$ cat config.mk
export PLATFORM = ihp-sg13g2
export DESIGN_NAME = seg7_scan_ctrl
export DESIGN_NICKNAME = d
export VERILOG_FILES = /design/src/rtl/seg7_scan_ctrl.sv
export SDC_FILE = /design/constraint.sdc
export NUM_CORES = 1
export LEC_CHECK = 0
export BUFFER_PORTS_ARGS = -buffer_cell sg13g2_buf_2
export CORE_MARGIN = 35
export CORE_UTILIZATION = 35
export DETAILED_ROUTE_END_ITERATION = 10
export GPL_TIMING_DRIVEN = 1
export PLACE_DENSITY = 0.64
export SLEW_MARGIN = 20
export SYNTH_ARGS = -nofsm -noshare
export SYNTH_HDL_FRONTEND = slang
export SYNTH_SLANG_ARGS = --single-unit
$ cat constraint.sdc
create_clock -name clk -period 2.1 [get_ports clk]
set_input_delay 0.42 -clock clk [delete_from_list [all_inputs] [get_ports clk]]
set_output_delay 0.42 -clock clk [all_outputs]
set_load 0.03 [all_outputs]
$ cat src/rtl/seg7_scan_ctrl.sv
// Multiplexed common-anode seven-segment scanner with a double-buffered digit bank.
// Define SEG7_SCAN_BLINK_EN to build the per-digit blink counter and phase.
module seg7_scan_ctrl #(
  parameter int NUM_DIGITS   = 4,
  parameter int SCAN_DIV     = 131072,
  parameter int BLINK_FRAMES = 64
) (
  input  logic                    clk,
  input  logic                    rst,
  input  logic                    load,
  input  logic [5*NUM_DIGITS-1:0] digits_in,
  input  logic [NUM_DIGITS-1:0]   dp_in,
  input  logic [NUM_DIGITS-1:0]   enables,
  input  logic [NUM_DIGITS-1:0]   blink_mask,
  output logic                    pending,
  output logic                    frame_tick,
  output logic [NUM_DIGITS-1:0]   an,
  output logic [6:0]              segment,
  output logic                    dp
);

  localparam int PW = $clog2(SCAN_DIV);
  localparam int IW = $clog2(NUM_DIGITS);
  localparam logic [PW-1:0] PRESC_LAST = PW'(SCAN_DIV - 1);
  localparam logic [IW-1:0] IDX_LAST   = IW'(NUM_DIGITS - 1);

  typedef struct packed {
    logic [5*NUM_DIGITS-1:0] digits;
    logic [NUM_DIGITS-1:0]   dp;
    logic [NUM_DIGITS-1:0]   en;
    logic [NUM_DIGITS-1:0]   blink;
  } bank_t;

  localparam bank_t BANK_RST = '{digits: {NUM_DIGITS{5'h1F}}, dp: '0, en: '0, blink: '0};

  // Active-low cathodes, bit 6 = A down to bit 0 = G.
  function automatic logic [6:0] decode(input logic [4:0] code);
    case (code)
      5'h00: decode = 7'b0000001;
      5'h01: decode = 7'b1001111;
      5'h02: decode = 7'b0010010;
      5'h03: decode = 7'b0000110;
      5'h04: decode = 7'b1001100;
      5'h05: decode = 7'b0100100;
      5'h06: decode = 7'b0100000;
      5'h07: decode = 7'b0001111;
      5'h08: decode = 7'b0000000;
      5'h09: decode = 7'b0000100;
      5'h0A: decode = 7'b0001000;
      5'h0B: decode = 7'b1100000;
      5'h0C: decode = 7'b0110001;
      5'h0D: decode = 7'b1000010;
      5'h0E: decode = 7'b0110000;
      5'h0F: decode = 7'b0111000;
      5'h10: decode = 7'b0100001;
      5'h11: decode = 7'b1001000;
      5'h12: decode = 7'b1111110;
      default: decode = 7'b1111111;
    endcase
  endfunction

  logic [PW-1:0]         presc_q, presc_d;
  logic [IW-1:0]         idx_q, idx_d;
  logic                  pending_q, pending_d;
  logic                  tick_q, tick_d;
  bank_t                 pend_q, pend_d, act_q, act_d;
  logic [NUM_DIGITS-1:0] an_q, an_d;
  logic [6:0]            seg_q, seg_d;
  logic                  dp_q, dp_d;
  logic                  presc_last, boundary, blink_phase;
  logic [NUM_DIGITS-1:0] blink_off;
  logic [4:0]            code;

  assign presc_last = (presc_q == PRESC_LAST);
  assign boundary   = presc_last && (idx_q == IDX_LAST);

`ifdef SEG7_SCAN_BLINK_EN
  localparam int BW = (BLINK_FRAMES > 1) ? $clog2(BLINK_FRAMES) : 1;
  localparam logic [BW-1:0] BLINK_LAST = BW'(BLINK_FRAMES - 1);

  logic [BW-1:0] blink_cnt_q, blink_cnt_d;
  logic          blink_phase_q, blink_phase_d;

  always_comb begin
    blink_cnt_d   = blink_cnt_q;
    blink_phase_d = blink_phase_q;
    if (boundary) begin
      if (blink_cnt_q == BLINK_LAST) begin
        blink_cnt_d   = '0;
        blink_phase_d = ~blink_phase_q;
      end else begin
        blink_cnt_d = blink_cnt_q + BW'(1);
      end
    end
  end

  always_ff @(posedge clk) begin
    if (rst) begin
      blink_cnt_q   <= '0;
      blink_phase_q <= 1'b0;
    end else begin
      blink_cnt_q   <= blink_cnt_d;
      blink_phase_q <= blink_phase_d;
    end
  end

  assign blink_phase = blink_phase_q;
`else
  assign blink_phase = 1'b0;
`endif

  assign blink_off = act_q.blink & {NUM_DIGITS{blink_phase}};
  assign code      = act_q.digits[5*int'(idx_q) +: 5];

  // NOTE: every output of this block gets a default first, so no path can infer a latch.
  always_comb begin
    presc_d   = presc_last ? '0 : presc_q + PW'(1);
    idx_d     = idx_q;
    pend_d    = pend_q;
    act_d     = act_q;
    pending_d = pending_q;
    tick_d    = boundary;
    an_d      = '1;

    if (presc_last) idx_d = (idx_q == IDX_LAST) ? '0 : idx_q + IW'(1);

    // Commit reads the old pending bank, so a load on the boundary lands one frame later.
    if (boundary && pending_q) begin
      act_d     = pend_q;
      pending_d = 1'b0;
    end
    if (load) begin
      pend_d    = '{digits: digits_in, dp: dp_in, en: enables, blink: blink_mask};
      pending_d = 1'b1;
    end

    if (act_q.en[idx_q] && !blink_off[idx_q]) an_d[idx_q] = 1'b0;
    seg_d = decode(code);
    dp_d  = ~act_q.dp[idx_q];
  end

  // NOTE: state registers use non-blocking assignments so every flop samples pre-edge values.
  always_ff @(posedge clk) begin
    if (rst) begin
      presc_q   <= '0;
      idx_q     <= '0;
      pending_q <= 1'b0;
      tick_q    <= 1'b0;
      pend_q    <= BANK_RST;
      act_q     <= BANK_RST;
      an_q      <= '1;
      seg_q     <= 7'b1111111;
      dp_q      <= 1'b1;
    end else begin
      presc_q   <= presc_d;
      idx_q     <= idx_d;
      pending_q <= pending_d;
      tick_q    <= tick_d;
      pend_q    <= pend_d;
      act_q     <= act_d;
      an_q      <= an_d;
      seg_q     <= seg_d;
      dp_q      <= dp_d;
    end
  end

  assign pending    = pending_q;
  assign frame_tick = tick_q;
  assign an         = an_q;
  assign segment    = seg_q;
  assign dp         = dp_q;

endmodule

# Word-level counts from Yosys, hierarchy flattened
# Memories as Yosys holds them, arrays and structs flattened. A register that Yosys moved wholly into a read port is not among the register bits.
# Cells that the tools add are included.
dict set report totals {
  input_bits 35
  n_memories 1
  elab_cells 43
  out_inout_bits 14
  romBits 224
  register_bits 82
}
dict set report op_classes {
  bitwise_logic 3
  n_mux 11
  magnitude_cmp 2
  mul 1
  n_addsub 2
  reduce_logical 8
  shifts 1
  eq_ne 2
}
# memory depth word_bits rd rd_clocked_by_memory_dff wr line
set memory_table {}
lappend memory_table {{(no name shown)} 32 7 1 1 0 38} ;# case (code)
# operator count
set ops {}
lappend ops {{20-bit by 6-bit indexed part select with 5-bit output} 1}
lappend ops {{17-bit by 1-bit adder with 17-bit output (second input constant)} 1}
lappend ops {{17-bit == test (second input constant)} 1}
lappend ops {{1-bit binary-select mux with 2-bit select} 3}
lappend ops {{1-bit two-way mux} 6}
lappend ops {{3-bit by 2-bit multiplier with 5-bit output (first input constant)} 1}
lappend ops {{1-bit logical AND} 4}
lappend ops {{4-bit NOT} 1}
lappend ops {{2-bit OR reduction} 2}
lappend ops {{2-bit by 3-bit < comparator with 1-bit output (second input constant)} 1}
lappend ops {{2-bit by 1-bit adder with 2-bit output (second input constant)} 1}
lappend ops {{1-bit demux with 2-bit select} 1}
lappend ops {{2-bit == test (second input constant)} 1}
lappend ops {{2-bit by 1-bit >= comparator with 1-bit output (second input constant)} 1}
lappend ops {{2-bit two-way mux} 1}
lappend ops {{1-bit NOT} 2}
lappend ops {{2-bit nonzero test} 1}
lappend ops {{1-bit zero test} 1}

# Depth between registers and ports, before layout
# Gate-level depths: netlist (run 1).
dict set report logic_depth {
  depth_word 6
  mapped_depth 8
  depth_no_buf 5
}

# Worst setup path after synthesis (run 1)
# Ideal clock, no wire load.
dict set report synth_timing {
  kind {flip-flop to flip-flop}
  from {register presc_q[1]}
  to {register act_q[18] (netlist bit)}
  path_stages_with_launch 9
  setup_ns 0.126
  path_slack_ns 0.808
  t_arrival_ns 1.165
  path_buffers 3
  t_required_ns 1.974
  synth_period_minus_slack_ns 1.292
  path_cell_list {dfrbpq_1 and4_1 and4_1 buf_4 nand4_1 buf_4 buf_4 nor2_1 o21ai_1}
}
dict set report synth_between {
  elab_chain_cells 3
}
# element line
set synth_rtl {}
lappend synth_rtl {{from (decl)} 62} ;# logic [PW-1:0] presc_q, presc_d;
lappend synth_rtl {{from (signal assigned)} 155} ;# presc_q <= presc_d;
lappend synth_rtl {{17-bit == test} 74} ;# assign presc_last = (presc_q == PRESC_LAST);
lappend synth_rtl {{1-bit logical AND} 75} ;# assign boundary = presc_last && (idx_q == IDX_LAST);
lappend synth_rtl {{1-bit logical AND} 128} ;# if (boundary && pending_q) begin
lappend synth_rtl {{to (signal assigned)} 160} ;# act_q <= act_d;
lappend synth_rtl {{to (decl)} 66} ;# bank_t pend_q, pend_d, act_q, act_d;
# Every way passes these cells.
# A chain may end at the register's enable or synchronous reset.

# Worst setup path in the final report (run 1)
dict set report layout_timing {
  from {register presc_q[0]}
  to {register act_q[23] (netlist bit)}
}
# The elaborated chain is that of the path after synthesis.

==> load_flow_metrics.sql, run 1 <==
INSERT INTO impl_metrics (metric_group, metric, value, unit) VALUES
('die', 'floorplan.tapcells', '0', ''),
('finish', 'num_antenna_cells', '0', ''),
('synth', 'synth-seq-cells', '89', ''),
('finish', 'syn_to_final_growth', '25.1', '%'),
('worst_setup_path', 'timing.rr.start', 'presc_q[0]$_SDFF_PP0_', ''),
('clock_tree', 'number_of_h_tree_branching_levels', '4', ''),
('sta', 'fanout_violations', '1', ''),
('detailed_routing', 'drt_first_pass_iters', '4', ''),
('pwr', 'power', '4.00', 'mW'),
('synth', 'post_synth_num_cell_types', '27', ''),
('clock_tree', 'clkSinkCount', '89', ''),
('global_routing', 'gr-usage-all-layers', '0.0360', ''),
('worst_setup_path', 'crit-reg2reg-capture', 'act_q[23]$_SDFFE_PP1P_', ''),
('pwr', 'power_leakage', '740', 'nW'),
('synth', 'synth-warning-count', '1', ''),
('sta', 'maxClockFrequency', '554', 'MHz'),
('synth', 'cell_area_after_technology_mapping', '7490', 'sq um'),
('sta', 'fin_worst_skew', '0.00821', 'ns'),
('worst_setup_path', 'register_to_register_setup_slack', '0.29', 'ns'),
('clock_tree', 'cts_inserted_buffers', '17', ''),
('clock_tree', 'cts_buffer_depth', '2', ''),
('detailed_routing', 'detail_route.wirelength', '12600', 'microns'),
('synth', 'synth_sequential_area_ratio', '0.582', ''),
('worst_setup_path', 'worstSetupEndpoint', 'act_q[23]$_SDFFE_PP1P_', ''),
('finish', 'num-nets-final', '612', ''),
('detailed_routing', 'vias', '3025', ''),
('worst_setup_path', 'worstSetupEndpointType', 'flip-flop', ''),
('placement', 'placement.io_buffers', '44', ''),
('sta', 'worst_pin_slew', '0.372', 'ns'),
('global_routing', 'first_pass_grt_wire_length', '19800', 'microns'),
('sta', 'timing.slew.headroom', '0.852', ''),
('global_routing', 'grt_pass1_vias', '3192', ''),
('run_status', 'violations', 'fanout limit', ''),
('detailed_routing', 'route.detailed.wl_per_inst', '21.6', 'microns'),
('synth', 'synth_cells', '414', ''),
('clock_tree', 'hold_buffer_count_at_cts', '0', ''),
('sta', 'min_period_over_period', '0.860', ''),
('global_routing', 'grt.overflow.total', '0', ''),
('detailed_routing', 'vias_per_cell', '5.20', ''),
('worst_setup_path', 'critical_path.startpoint_type', 'flip-flop', ''),
('finish', 'drive_gt1_frac', '0.105', ''),
('die', 'die-height', '216', 'microns'),
('die', 'dieWidth', '216', 'microns'),
('detailed_routing', 'drt_drc_violations_left', '0', ''),
('clock_tree', 'worstSkewPairLatency', '0.30', 'ns'),
('clock_tree', 'cts_root_buf', 'sg13g2_buf_8', ''),
('die', 'fp.coreArea', '20400', 'sq um'),
('worst_setup_path', 'path_max_fanout', '8', ''),
('worst_setup_path', 'worstSetupPathType', 'flip-flop to flip-flop', ''),
('pwr', 'powerDensity', '427', 'nW/um^2'),
('clock_tree', 'clkTransAtPathRegs', '0.03', 'ns'),
('synth', 'netlist_top_cells_area', 'sg13g2_dfrbpq_1 (58%), sg13g2_nand2_1 (6.4%), sg13g2_nor2_1 (4.3%)', ''),
('clock_tree', 'post_cts_resized', '0', ''),
('clock_tree', 'tritoncts_clock_tree', 'done', ''),
('die', 'initial_util', '0.367', ''),
('synth', 'netlist.area_leader.share', '0.582', ''),
('worst_setup_path', 'cp.required', '2.27', 'ns'),
('placement', 'gp_congestion', '0.497', ''),
('global_routing', 'grt_antenna_before_repair', '0', ''),
('synth', 'synth_top_cell_by_area', 'sg13g2_dfrbpq_1', ''),
('detailed_routing', 'drtIter0Drc', '122', ''),
('synth', 'avgSynthCellArea', '18.1', 'sq um'),
('die', 'row_count', '37', ''),
('run_status', 'outcome', 'complete, but fails checks', ''),
('sta', 'timing.final.crit_period', '1.81', 'ns'),
('sta', 'total_count_of_max_transition_violations_in_the_final_report', '0', ''),
('worst_hold_path', 'min_path_type', 'flip-flop to flip-flop', ''),
('sta', 'total_neg_setup_slack', '0', 'ns'),
('worst_setup_path', 'arrival', '1.97', 'ns'),
('sta', 'final-setup-viol-count', '0', ''),
('detailed_routing', 'ant_nets', '0', ''),
('sta', 'hold_viol_final', '0', ''),
('global_routing', 'grt_start_max_net_pins', '17', ''),
('placement', 'hpwl', '9810', 'microns'),
('clock_tree', 'cts_setup_buffers', '0', ''),
('worst_setup_path', 'cp-startpoint', 'presc_q[0]$_SDFF_PP0_', ''),
('flow_run', 'drv_cap', '0', ''),
('worst_setup_path', 'worst_r2r_path_depth', '7', ''),
('sta', 'grt_setup_unrepaired', 'false', ''),
('pwr', 'ir_drop', '4.25', 'mV'),
('die', 'pin_count', '49', ''),
('die', 'die_area', '46800', 'sq um');
==> cell families (layout without fill, tap and decap cells) <==
group                     Yosys count  in the layout  share of synthesized area
DFF                                89             89                      0.582
muxes                              15             15                     0.0523
and+or+nand+nor                   200            200                      0.222
other                               1             89                   0.000969
buffers and inverters              36            116                     0.0371
xor gates and xnor gates           17             17                     0.0329
AOI/OAI and AO/OA                  56             56                     0.0722
==> synth_stat cells <==
cell type,instances
sg13g2_dfrbpq_1,89
sg13g2_nand2_1,66
sg13g2_nor2_1,44
sg13g2_o21ai_1,33
sg13g2_nand3_1,31
sg13g2_buf_1,21
sg13g2_nor2b_1,21
sg13g2_a21oi_1,14
sg13g2_and2_1,11
sg13g2_inv_1,9
sg13g2_mux2_1,9
sg13g2_xor2_1,9
sg13g2_xnor2_1,8
sg13g2_nand4_1,7
sg13g2_mux4_1,6
sg13g2_nor3_1,5
sg13g2_buf_4,4
sg13g2_nand2b_1,4
sg13g2_a21o_1,3
sg13g2_a221oi_1,3
sg13g2_a22oi_1,3
sg13g2_and3_1,3
sg13g2_and4_1,3
sg13g2_nand3b_1,3
sg13g2_buf_2,2
sg13g2_or2_1,2
sg13g2_tiehi,1
==> registers in the layout, summed over array words and instances, names as in the netlist <==
register	cells
an	4
frame_tick	1
pend_q	28
pending	1
idx_q	2
presc_q	17
act_q	28
dp	1
segment	7
==> cell usage in the layout (no fill, tap or decap) <==
cell type	count
sg13g2_a21o_1	3
sg13g2_a21oi_1	14
sg13g2_a221oi_1	3
sg13g2_a22oi_1	3
sg13g2_and2_1	11
sg13g2_and3_1	3
sg13g2_and4_1	3
sg13g2_buf_1	39
sg13g2_buf_16	16
sg13g2_buf_2	44
sg13g2_buf_8	1
sg13g2_dfrbpq_1	89
sg13g2_inv_1	16
sg13g2_mux2_1	9
sg13g2_mux4_1	6
sg13g2_nand2_1	66
sg13g2_nand2b_1	4
sg13g2_nand3_1	31
sg13g2_nand3b_1	3
sg13g2_nand4_1	7
sg13g2_nor2_1	44
sg13g2_nor2b_1	21
sg13g2_nor3_1	5
sg13g2_o21ai_1	33
sg13g2_or2_1	2
sg13g2_tiehi	89
sg13g2_xnor2_1	8
sg13g2_xor2_1	9
==> worst max-delay path, cell delays in order, from the launching register on <==
cell,delay (ns)
sg13g2_dfrbpq_1,0.25
sg13g2_and4_1,0.22
sg13g2_and4_1,0.28
sg13g2_nand4_1,0.37
sg13g2_buf_1,0.25
sg13g2_buf_1,0.14
sg13g2_nor2_1,0.09
sg13g2_o21ai_1,0.08
==> per-layer routing <==
layer,wire (microns),vias to the layer above,track usage,part of all wire
Metal3,5410,15,0.0588,0.43
Metal5,0,-,0,0
Metal2,7090,1293,0.0882,0.56
Metal1,-,1717,-,-
Metal4,55,0,0,0.0044
==> worst min-delay path by stage <==
stage                                      from               endpoint  slack [ns]  cells after the start
after floorplan           act_q[7]$_SDFFE_PP0P_       an[3]$_SDFF_PP1_        0.25                      1
after global placement    act_q[7]$_SDFFE_PP0P_       an[3]$_SDFF_PP1_        0.26                      1
after detailed placement  act_q[7]$_SDFFE_PP0P_       an[3]$_SDFF_PP1_        0.27                      1
after CTS                 act_q[7]$_SDFFE_PP0P_       an[3]$_SDFF_PP1_        0.27                      1
after global routing                        rst  presc_q[6]$_SDFF_PP0_        0.28                      2
final                     act_q[7]$_SDFFE_PP0P_       an[3]$_SDFF_PP1_        0.27                      1
==> per-stage QoR <==
stage               area [sq um]  hold slack (ns)  setup slack, ns  utilization  std cells
floorplan                   8130            0.248            0.808            -        502
finish                      9370            0.272            0.295        0.459        582
detailed placement          8580            0.267            0.307        0.421        558
global placement            8580            0.263            0.345        0.421        558
CTS                         9370            0.273            0.274        0.459        582
global route                9370            0.280           0.0998        0.459        582
==> area by class of cell <==
cell class	instances	area, sq um
fillers	1206	11000
flip-flops and latches	89	4360
multi-input cells	288	2840
clock buffers	17	749
repair buffers	83	682
tie cells	89	646
inverters	9	49.0
clock inverters	7	38.1
==> power breakdown <==
| group | switching [mW] | internal, mW |
|---|---|---|
| Clock | 0.517 | 1.15 |
| Sequential | 0.0155 | 2.22 |
| Combinational | 0.0637 | 0.0358 |
(Power assumes the default switching activity.)
==> run 2: changes to the inputs <==
--- a/config.mk
+++ b/config.mk
@@ -7,10 +7,10 @@
 export LEC_CHECK = 0
 export BUFFER_PORTS_ARGS = -buffer_cell sg13g2_buf_2
 export CORE_MARGIN = 35
-export CORE_UTILIZATION = 35
+export CORE_UTILIZATION = 58
 export DETAILED_ROUTE_END_ITERATION = 10
 export GPL_TIMING_DRIVEN = 1
-export PLACE_DENSITY = 0.64
+export PLACE_DENSITY = 0.93
 export SLEW_MARGIN = 20
 export SYNTH_ARGS = -nofsm -noshare
 export SYNTH_HDL_FRONTEND = slang
==> constraint.sdc (replaced) <==
create_clock -name clk -period 1.8 [get_ports clk]
set_input_delay 0.36 -clock clk [delete_from_list [all_inputs] [get_ports clk]]
set_output_delay 0.36 -clock clk [all_outputs]
set_load 0.03 [all_outputs]
==> run 2 against run 1 <==
Net effect:
- the flow still finishes with violations (fanout limit)
- clock skew is 0.0033 ns lower
- maximum frequency is 14% higher
- setup slack worse by 0.080 ns
- critical path type unchanged
- critical endpoint is now act_q[24]$_SDFFE_PP1P_
- largest cell class unchanged
==> load_flow_metrics.sql, run 2 (synthesized netlist as in run 1, its figures left out) <==
INSERT INTO impl_metrics (metric_group, metric, value, unit) VALUES
('detailed_routing', 'ant_nets', '0', ''),
('detailed_routing', 'route.detailed.wl_per_inst', '24.1', 'microns'),
('die', 'die_area', '33700', 'sq um'),
('detailed_routing', 'vias_per_cell', '5.74', ''),
('finish', 'multi_input_area', '2840', 'sq um'),
('run_status', 'violations', 'fanout limit', ''),
('global_routing', 'grt_pass1_vias', '3231', ''),
('clock_tree', 'tritoncts_clock_tree', 'done', ''),
('clock_tree', 'hold_buffer_count_at_cts', '0', ''),
('detailed_routing', 'wirelength_metal2', '8390', 'microns'),
('detailed_routing', 'drtIter0Drc', '195', ''),
('finish', 'syn_to_final_growth', '20.6', '%'),
('global_routing', 'first_pass_grt_wire_length', '22000', 'microns'),
('die', 'pin_count', '49', ''),
('sta', 'min_period_over_period', '0.880', ''),
('finish', 'fillCellCount', '508', ''),
('die', 'floorplan.tapcells', '0', ''),
('sta', 'worst_pin_slew', '0.243', 'ns'),
('run_status', 'outcome', 'complete, but fails checks', ''),
('clock_tree', 'cts_inserted_buffers', '17', ''),
('clock_tree', 'clkSinkCount', '89', ''),
('worst_setup_path', 'arrival', '1.78', 'ns'),
('sta', 'maxClockFrequency', '631', 'MHz'),
('die', 'dieWidth', '184', 'microns'),
('finish', 'area.sequential', '4360', 'sq um'),
('detailed_routing', 'vias', '3346', ''),
('worst_setup_path', 'critical_path.startpoint_type', 'flip-flop', ''),
('worst_hold_path', 'min_path_type', 'input pin to flip-flop', ''),
('die', 'row_count', '29', ''),
('clock_tree', 'post_cts_resized', '0', ''),
('detailed_routing', 'detail_route.wirelength', '14100', 'microns'),
('detailed_routing', 'metal4RoutedLength', '663', 'microns'),
('clock_tree', 'number_of_h_tree_branching_levels', '4', ''),
('worst_setup_path', 'path_max_fanout', '8', ''),
('sta', 'fin_worst_skew', '0.00488', 'ns'),
('finish', 'finish.cell_count_without_fillers', '583', ''),
('worst_setup_path', 'worstSetupPathType', 'flip-flop to flip-flop', ''),
('pwr', 'ir_drop', '6.09', 'mV'),
('clock_tree', 'cts_root_buf', 'sg13g2_buf_4', ''),
('sta', 'timing.slew.headroom', '0.903', ''),
('sta', 'grt_setup_unrepaired', 'false', ''),
('die', 'die-height', '184', 'microns'),
('pwr', 'power_leakage', '273', 'nW'),
('detailed_routing', 'detailroute.wirelength.metal3', '5020', 'microns'),
('placement', 'gp_congestion', '0.501', ''),
('sta', 'worst_hold_margin', '0.202', 'ns'),
('placement', 'placement.io_buffers', '44', ''),
('pwr', 'powerDensity', '433', 'nW/um^2'),
('placement', 'placed_cell_area', '8600', 'sq um'),
('sta', 'total_neg_setup_slack', '0', 'ns'),
('finish', 'drive_gt1_frac', '0.110', ''),
('finish', 'most-common-layout-cells', 'sg13g2_dfrbpq_1 (89), sg13g2_tiehi (89), sg13g2_nand2_1 (66), sg13g2_buf_2 (46), sg13g2_nor2_1 (44)', ''),
('placement', 'hpwl', '10800', 'microns'),
('detailed_routing', 'drt_drc_violations_left', '0', ''),
('detailed_routing', 'drt_first_pass_iters', '4', ''),
('worst_setup_path', 'worstSetupEndpointType', 'flip-flop', ''),
('sta', 'fanout_violations', '1', ''),
('worst_setup_path', 'cp.required', '2.00', 'ns'),
('sta', 'hold_viol_final', '0', ''),
('clock_tree', 'clkTransAtPathRegs', '0.04', 'ns'),
('placement', 'detailedPlace.worstSlack', '0.243', 'ns'),
('finish', 'layout.cell_area.non_filler', '9030', 'sq um'),
('sta', 'total_count_of_max_transition_violations_in_the_final_report', '0', ''),
('sta', 'final-setup-viol-count', '0', ''),
('flow_run', 'drv_cap', '0', ''),
('global_routing', 'grt.overflow.total', '0', ''),
('sta', 'finalWorstSetupSlack', '0.215', 'ns'),
('global_routing', 'gr-usage-all-layers', '0.0576', ''),
('placement', 'placedCellCount', '559', ''),
('finish', 'num_antenna_cells', '0', ''),
('global_routing', 'grt_antenna_before_repair', '0', ''),
('die', 'initial_util', '0.603', ''),
('clock_tree', 'cts_setup_buffers', '0', ''),
('clock_tree', 'worstSkewPairLatency', '0.33', 'ns'),
('clock_tree', 'cts_buffer_depth', '2', ''),
('finish', 'num-nets-final', '613', ''),
('die', 'fp.coreArea', '12400', 'sq um'),
('global_routing', 'grt_start_max_net_pins', '17', ''),
('finish', 'biggestRegsByFlops', 'act_q (28), pend_q (28), presc_q (17)', ''),
('sta', 'timing.final.crit_period', '1.58', 'ns');
run 2: cell types whose count changed in the layout (fill, tap and decap cells not counted):
cell,before,now
sg13g2_buf_16,16,0
sg13g2_buf_8,1,16
sg13g2_buf_1,39,37
sg13g2_buf_2,44,46
sg13g2_buf_4,0,2
run 2: through the flow:
step	power (mW)	utilization
after floorplan	2.69	-
after global placement	2.74	0.693
after detailed placement	2.74	0.693
after CTS	3.93	0.727
after global routing	4.02	0.727
final	3.91	0.727
run 2: worst max-delay path, cell delays in order, from the launching register on:
cell and delay, ns:
sg13g2_dfrbpq_1 0.24, sg13g2_and4_1 0.23, sg13g2_and4_1 0.23, sg13g2_nand4_1 0.16, sg13g2_buf_4 0.14, sg13g2_buf_2 0.11
sg13g2_buf_1 0.14, sg13g2_nor2b_1 0.10, sg13g2_o21ai_1 0.09
run 2: power by group:
part	switching, mW	internal [mW]
Sequential	0.0189	2.59
Clock	0.500	0.681
Combinational	0.0815	0.0418
run 2: area by class of cell:
cell class / instances / area share
Clock buffer: 17 / 0.0434
Clock inverter: 7 / 0.00422
Inverter: 9 / 0.00542
Multi-Input combinational cell: 288 / 0.315
Sequential cell: 89 / 0.483
Tie cell: 89 / 0.0715
Timing Repair Buffer: 84 / 0.0776
run 2: worst paths after layout:
kind / start / end / slack, ns / depth (start not counted)
max: presc_q[0]$_SDFF_PP0_ / act_q[24]$_SDFFE_PP1P_ / 0.22 / 8
min reg2reg: act_q[6]$_SDFFE_PP0P_ / an[2]$_SDFF_PP1_ / 0.28 / 1
max reg2reg: presc_q[0]$_SDFF_PP0_ / act_q[24]$_SDFFE_PP1P_ / 0.22 / 8
min: dp_in[3] / pend_q[11]$_SDFFE_PP0P_ / 0.20 / 3
run 2: per-layer routing:
metal	GRT usage	share of wire	vias up
Metal5	0	0	-
Metal1	-	-	1713
Metal2	0.165	0.60	1501
Metal4	0.00103	0.047	0
Metal3	0.0741	0.36	132
==> run 3: changes to the inputs <==
--- a/config.mk
+++ b/config.mk
@@ -5,12 +5,13 @@
 export SDC_FILE = /design/constraint.sdc
 export NUM_CORES = 1
 export LEC_CHECK = 0
+export ABC_AREA = 1
 export BUFFER_PORTS_ARGS = -buffer_cell sg13g2_buf_2
 export CORE_MARGIN = 35
-export CORE_UTILIZATION = 58
+export CORE_UTILIZATION = 57
 export DETAILED_ROUTE_END_ITERATION = 10
 export GPL_TIMING_DRIVEN = 1
-export PLACE_DENSITY = 0.93
+export PLACE_DENSITY = 0.92
 export SLEW_MARGIN = 20
 export SYNTH_ARGS = -nofsm -noshare
 export SYNTH_HDL_FRONTEND = slang
==> run 3 against run 2 <==
Net effect:
- critical path type unchanged
- first-iteration DRC count fell by 5.1%
- die area is 0.30% lower
- combinational power increased by 20%
- final cell count is 9.9% higher
- clock skew up 0.0050 ns
- worst hold slack improved by 0.020 ns
- total power is 0.35% higher
- sequential power about the same
- the flow still finishes with violations (fanout limit)
- global-route usage is 0.20 points lower
- non-clock buffer count grew 15
- largest power group unchanged
==> load_flow_metrics.sql, run 3 <==
INSERT INTO impl_metrics (metric_group, metric, value, unit) VALUES
('pwr', 'ir_drop', '12.3', 'mV'),
('synth', 'synth_comb_area_leader', 'simple AND/OR/NAND/NOR gates', ''),
('clock_tree', 'clkTransAtPathRegs', '0.04', 'ns'),
('die', 'initial_util', '0.590', ''),
('die', 'dieWidth', '183', 'microns'),
('sta', 'timing.final.crit_period', '1.76', 'ns'),
('synth', 'synth_cells', '454', ''),
('synth', 'synth_simple_gate_area_frac', '0.217', ''),
('synth', 'synth-warning-count', '1', ''),
('placement', 'placement.io_buffers', '44', ''),
('global_routing', 'first_pass_grt_wire_length', '21500', 'microns'),
('placement', 'hpwl', '10400', 'microns'),
('worst_setup_path', 'arrival', '1.97', 'ns'),
('die', 'die_area', '33600', 'sq um'),
('worst_setup_path', 'cp.required', '2.01', 'ns'),
('worst_setup_path', 'worstSetupPathType', 'flip-flop to flip-flop', ''),
('worst_setup_path', 'critPathMostFrequentCell', 'sg13g2_nor3_2', ''),
('sta', 'timing.slew.headroom', '0.890', ''),
('die', 'floorplan.tapcells', '0', ''),
('synth', 'netlist.area_leader.share', '0.595', ''),
('synth', 'netlist_top_cells_area', 'sg13g2_dfrbpq_1 (60%), sg13g2_nand3_1 (7.1%), sg13g2_nand2_1 (5.5%)', ''),
('die', 'row_count', '29', ''),
('worst_setup_path', 'crit_chain', 'inv_2 > nor3_2 > nand4_1 > nor3_2 > nand4_1 > nor3_2 > nand3_1 > nor3_2 > nand2_2 > buf_4 > buf_8 > nand2b_1 > nor2b_1', ''),
('clock_tree', 'tritoncts_clock_tree', 'done', ''),
('sta', 'fanout_violations', '1', ''),
('die', 'pin_count', '49', ''),
('worst_setup_path', 'worstSetupEndpointType', 'flip-flop', ''),
('flow_run', 'drv_cap', '0', ''),
('detailed_routing', 'detail_route.wirelength', '14900', 'microns'),
('sta', 'total_count_of_max_transition_violations_in_the_final_report', '0', ''),
('sta', 'min_period_over_period', '0.980', ''),
('detailed_routing', 'ant_nets', '0', ''),
('clock_tree', 'cts_buffer_depth', '2', ''),
('synth', 'post_synth_num_cell_types', '18', ''),
('clock_tree', 'clkSinkCount', '89', ''),
('detailed_routing', 'drtIter0Drc', '185', ''),
('global_routing', 'grt_antenna_before_repair', '0', ''),
('detailed_routing', 'vias', '3642', ''),
('global_routing', 'grt.overflow.total', '0', ''),
('synth', 'synth-compound-area-share', '0.119', ''),
('finish', 'most-common-layout-cells', 'sg13g2_tiehi (89), sg13g2_dfrbpq_1 (87), sg13g2_inv_1 (65), sg13g2_nand3_1 (57), sg13g2_nand2_1 (54)', ''),
('worst_setup_path', 'path_max_fanout', '8', ''),
('sta', 'worst_hold_margin', '0.222', 'ns'),
('worst_setup_path', 'critPathMaxStageDelay', '0.19', 'ns'),
('finish', 'final_core_utilization', '0.743', ''),
('clock_tree', 'cts_root_buf', 'sg13g2_buf_4', ''),
('synth', 'synth-seq-cells', '89', ''),
('run_status', 'violations', 'fanout limit', ''),
('synth', 'synth.most_common_cell', 'sg13g2_dfrbpq_1', ''),
('finish', 'fillCellCount', '496', ''),
('detailed_routing', 'drt_first_pass_iters', '4', ''),
('synth', 'portion_of_netlist_area_occupied_by_mux_cells', '0', ''),
('global_routing', 'grt_pass1_vias', '3385', ''),
('finish', 'num-nets-final', '671', ''),
('clock_tree', 'worstSkewPairLatency', '0.34', 'ns'),
('die', 'die-height', '183', 'microns'),
('finish', 'drive_gt1_frac', '0.134', ''),
('synth', 'synth_top_cell_by_area', 'sg13g2_dfrbpq_1', ''),
('sta', 'grt_setup_unrepaired', 'true', ''),
('run_status', 'outcome', 'complete, but fails checks', ''),
('finish', 'num_antenna_cells', '0', ''),
('sta', 'maxClockFrequency', '567', 'MHz'),
('sta', 'worst_pin_slew', '0.275', 'ns'),
('finish', 'biggestRegsByFlops', 'act_q (28), pend_q (28), presc_q (17)', ''),
('synth', 'avgSynthCellArea', '16.1', 'sq um'),
('synth', 'synthXorXnorAreaFrac', '0', ''),
('finish', 'syn_to_final_growth', '26.0', '%'),
('worst_setup_path', 'crit_path_top_delay_cell', 'sg13g2_dfrbpq_1', ''),
('worst_setup_path', 'critical_path.startpoint_type', 'flip-flop', ''),
('finish', 'most_frequent_standard_cell_in_the_layout_excluding_fill_and_tap_cells', 'sg13g2_tiehi', ''),
('clock_tree', 'hold_buffer_count_at_cts', '0', ''),
('synth', 'synth_sequential_area_ratio', '0.595', ''),
('sta', 'final-setup-viol-count', '0', ''),
('synth', 'synthFlopType', 'sg13g2_dfrbpq_1', ''),
('global_routing', 'gr-usage-all-layers', '0.0556', ''),
('sta', 'fin_worst_skew', '0.00988', 'ns'),
('clock_tree', 'number_of_h_tree_branching_levels', '4', ''),
('worst_hold_path', 'min_path_type', 'input pin to flip-flop', ''),
('synth', 'yosys-top-cells-count', 'sg13g2_dfrbpq_1 (89), sg13g2_inv_1 (60), sg13g2_nand3_1 (57)', ''),
('clock_tree', 'cts_inserted_buffers', '17', ''),
('detailed_routing', 'drt_drc_violations_left', '0', ''),
('detailed_routing', 'route.detailed.wl_per_inst', '23.3', 'microns'),
('pwr', 'powerDensity', '425', 'nW/um^2'),
('pwr', 'power_leakage', '268', 'nW'),
('global_routing', 'grt_start_max_net_pins', '17', ''),
('placement', 'gp_congestion', '0.496', ''),
('synth', 'cell_area_after_technology_mapping', '7320', 'sq um'),
('die', 'fp.coreArea', '12400', 'sq um'),
('detailed_routing', 'vias_per_cell', '5.68', ''),
('sta', 'hold_viol_final', '0', '');
run 3: power by group:
part | internal, mW | switching [mW] | total, mW
clock network | 0.682 | 0.490 | 1.17
logic | 0.0477 | 0.101 | 0.148
registers | 2.59 | 0.0161 | 2.60
run 3: area by class of cell:
cell class / count / area [sq um] / share of cell area
tie cells: 89 / 646 / 0.0700
repair buffers: 99 / 991 / 0.107
flip-flops and latches: 89 / 4360 / 0.473
clock inverters: 7 / 38.1 / 0.00413
inverters: 60 / 330 / 0.0358
clock buffers: 17 / 392 / 0.0425
multi-input cells: 280 / 2470 / 0.267
run 3: cell families (layout without fill, tap and decap cells):
group / count (synthesis) / in the layout
simple gates: 188 / 188
compound gates: 92 / 92
buf+inv: 84 / 183
other cells: 1 / 89
flops: 89 / 89
run 3: what timing repair did:
item                                    4_1_cts  5_1_grt
endpoints found under the setup margin        0       44
setup buffers                                 0        8
gates resized for setup                       0       22
run 3: worst paths after layout:
check	slack [ns]	to	startpoint	cells after the start
max	0.04	act_q[9]$_SDFFE_PP0P_	presc_q[2]$_SDFF_PP0_	13
min	0.22	pend_q[9]$_SDFFE_PP0P_	dp_in[1]	3
max reg2reg	0.04	act_q[9]$_SDFFE_PP0P_	presc_q[2]$_SDFF_PP0_	13
min reg2reg	0.27	presc_q[0]$_SDFF_PP0_	presc_q[0]$_SDFF_PP0_	1
run 3: per-layer routing:
layer,routed length (microns),global-route usage,vias to the layer above
Metal5,21,0,-
Metal4,675,0,2
Metal3,5750,0.0809,103
Metal2,8490,0.149,1674
Metal1,-,-,1863
run 3: critical path, delay by kind of cell (launching register included):
family | cells | cell delay, ns
buffers and inverters | 3 | 0.22
flip-flops | 1 | 0.19
AND/OR/NAND/NOR | 10 | 1.23
run 3: per-stage QoR:
stage | area [sq um] | TNS (ns) | power [mW] | cells | setup WS [ns]
after floorplan | 7960 | 0 | 2.70 | 542 | 0.0131
after global placement | 8570 | 0 | 2.75 | 607 | 0.109
after detailed placement | 8580 | 0 | 2.76 | 609 | 0.0500
after CTS | 9010 | 0 | 3.92 | 633 | 0.00239
after global routing | 9230 | -1.78 | 4.03 | 641 | -0.118
final | 9230 | 0 | 3.92 | 641 | 0.0358
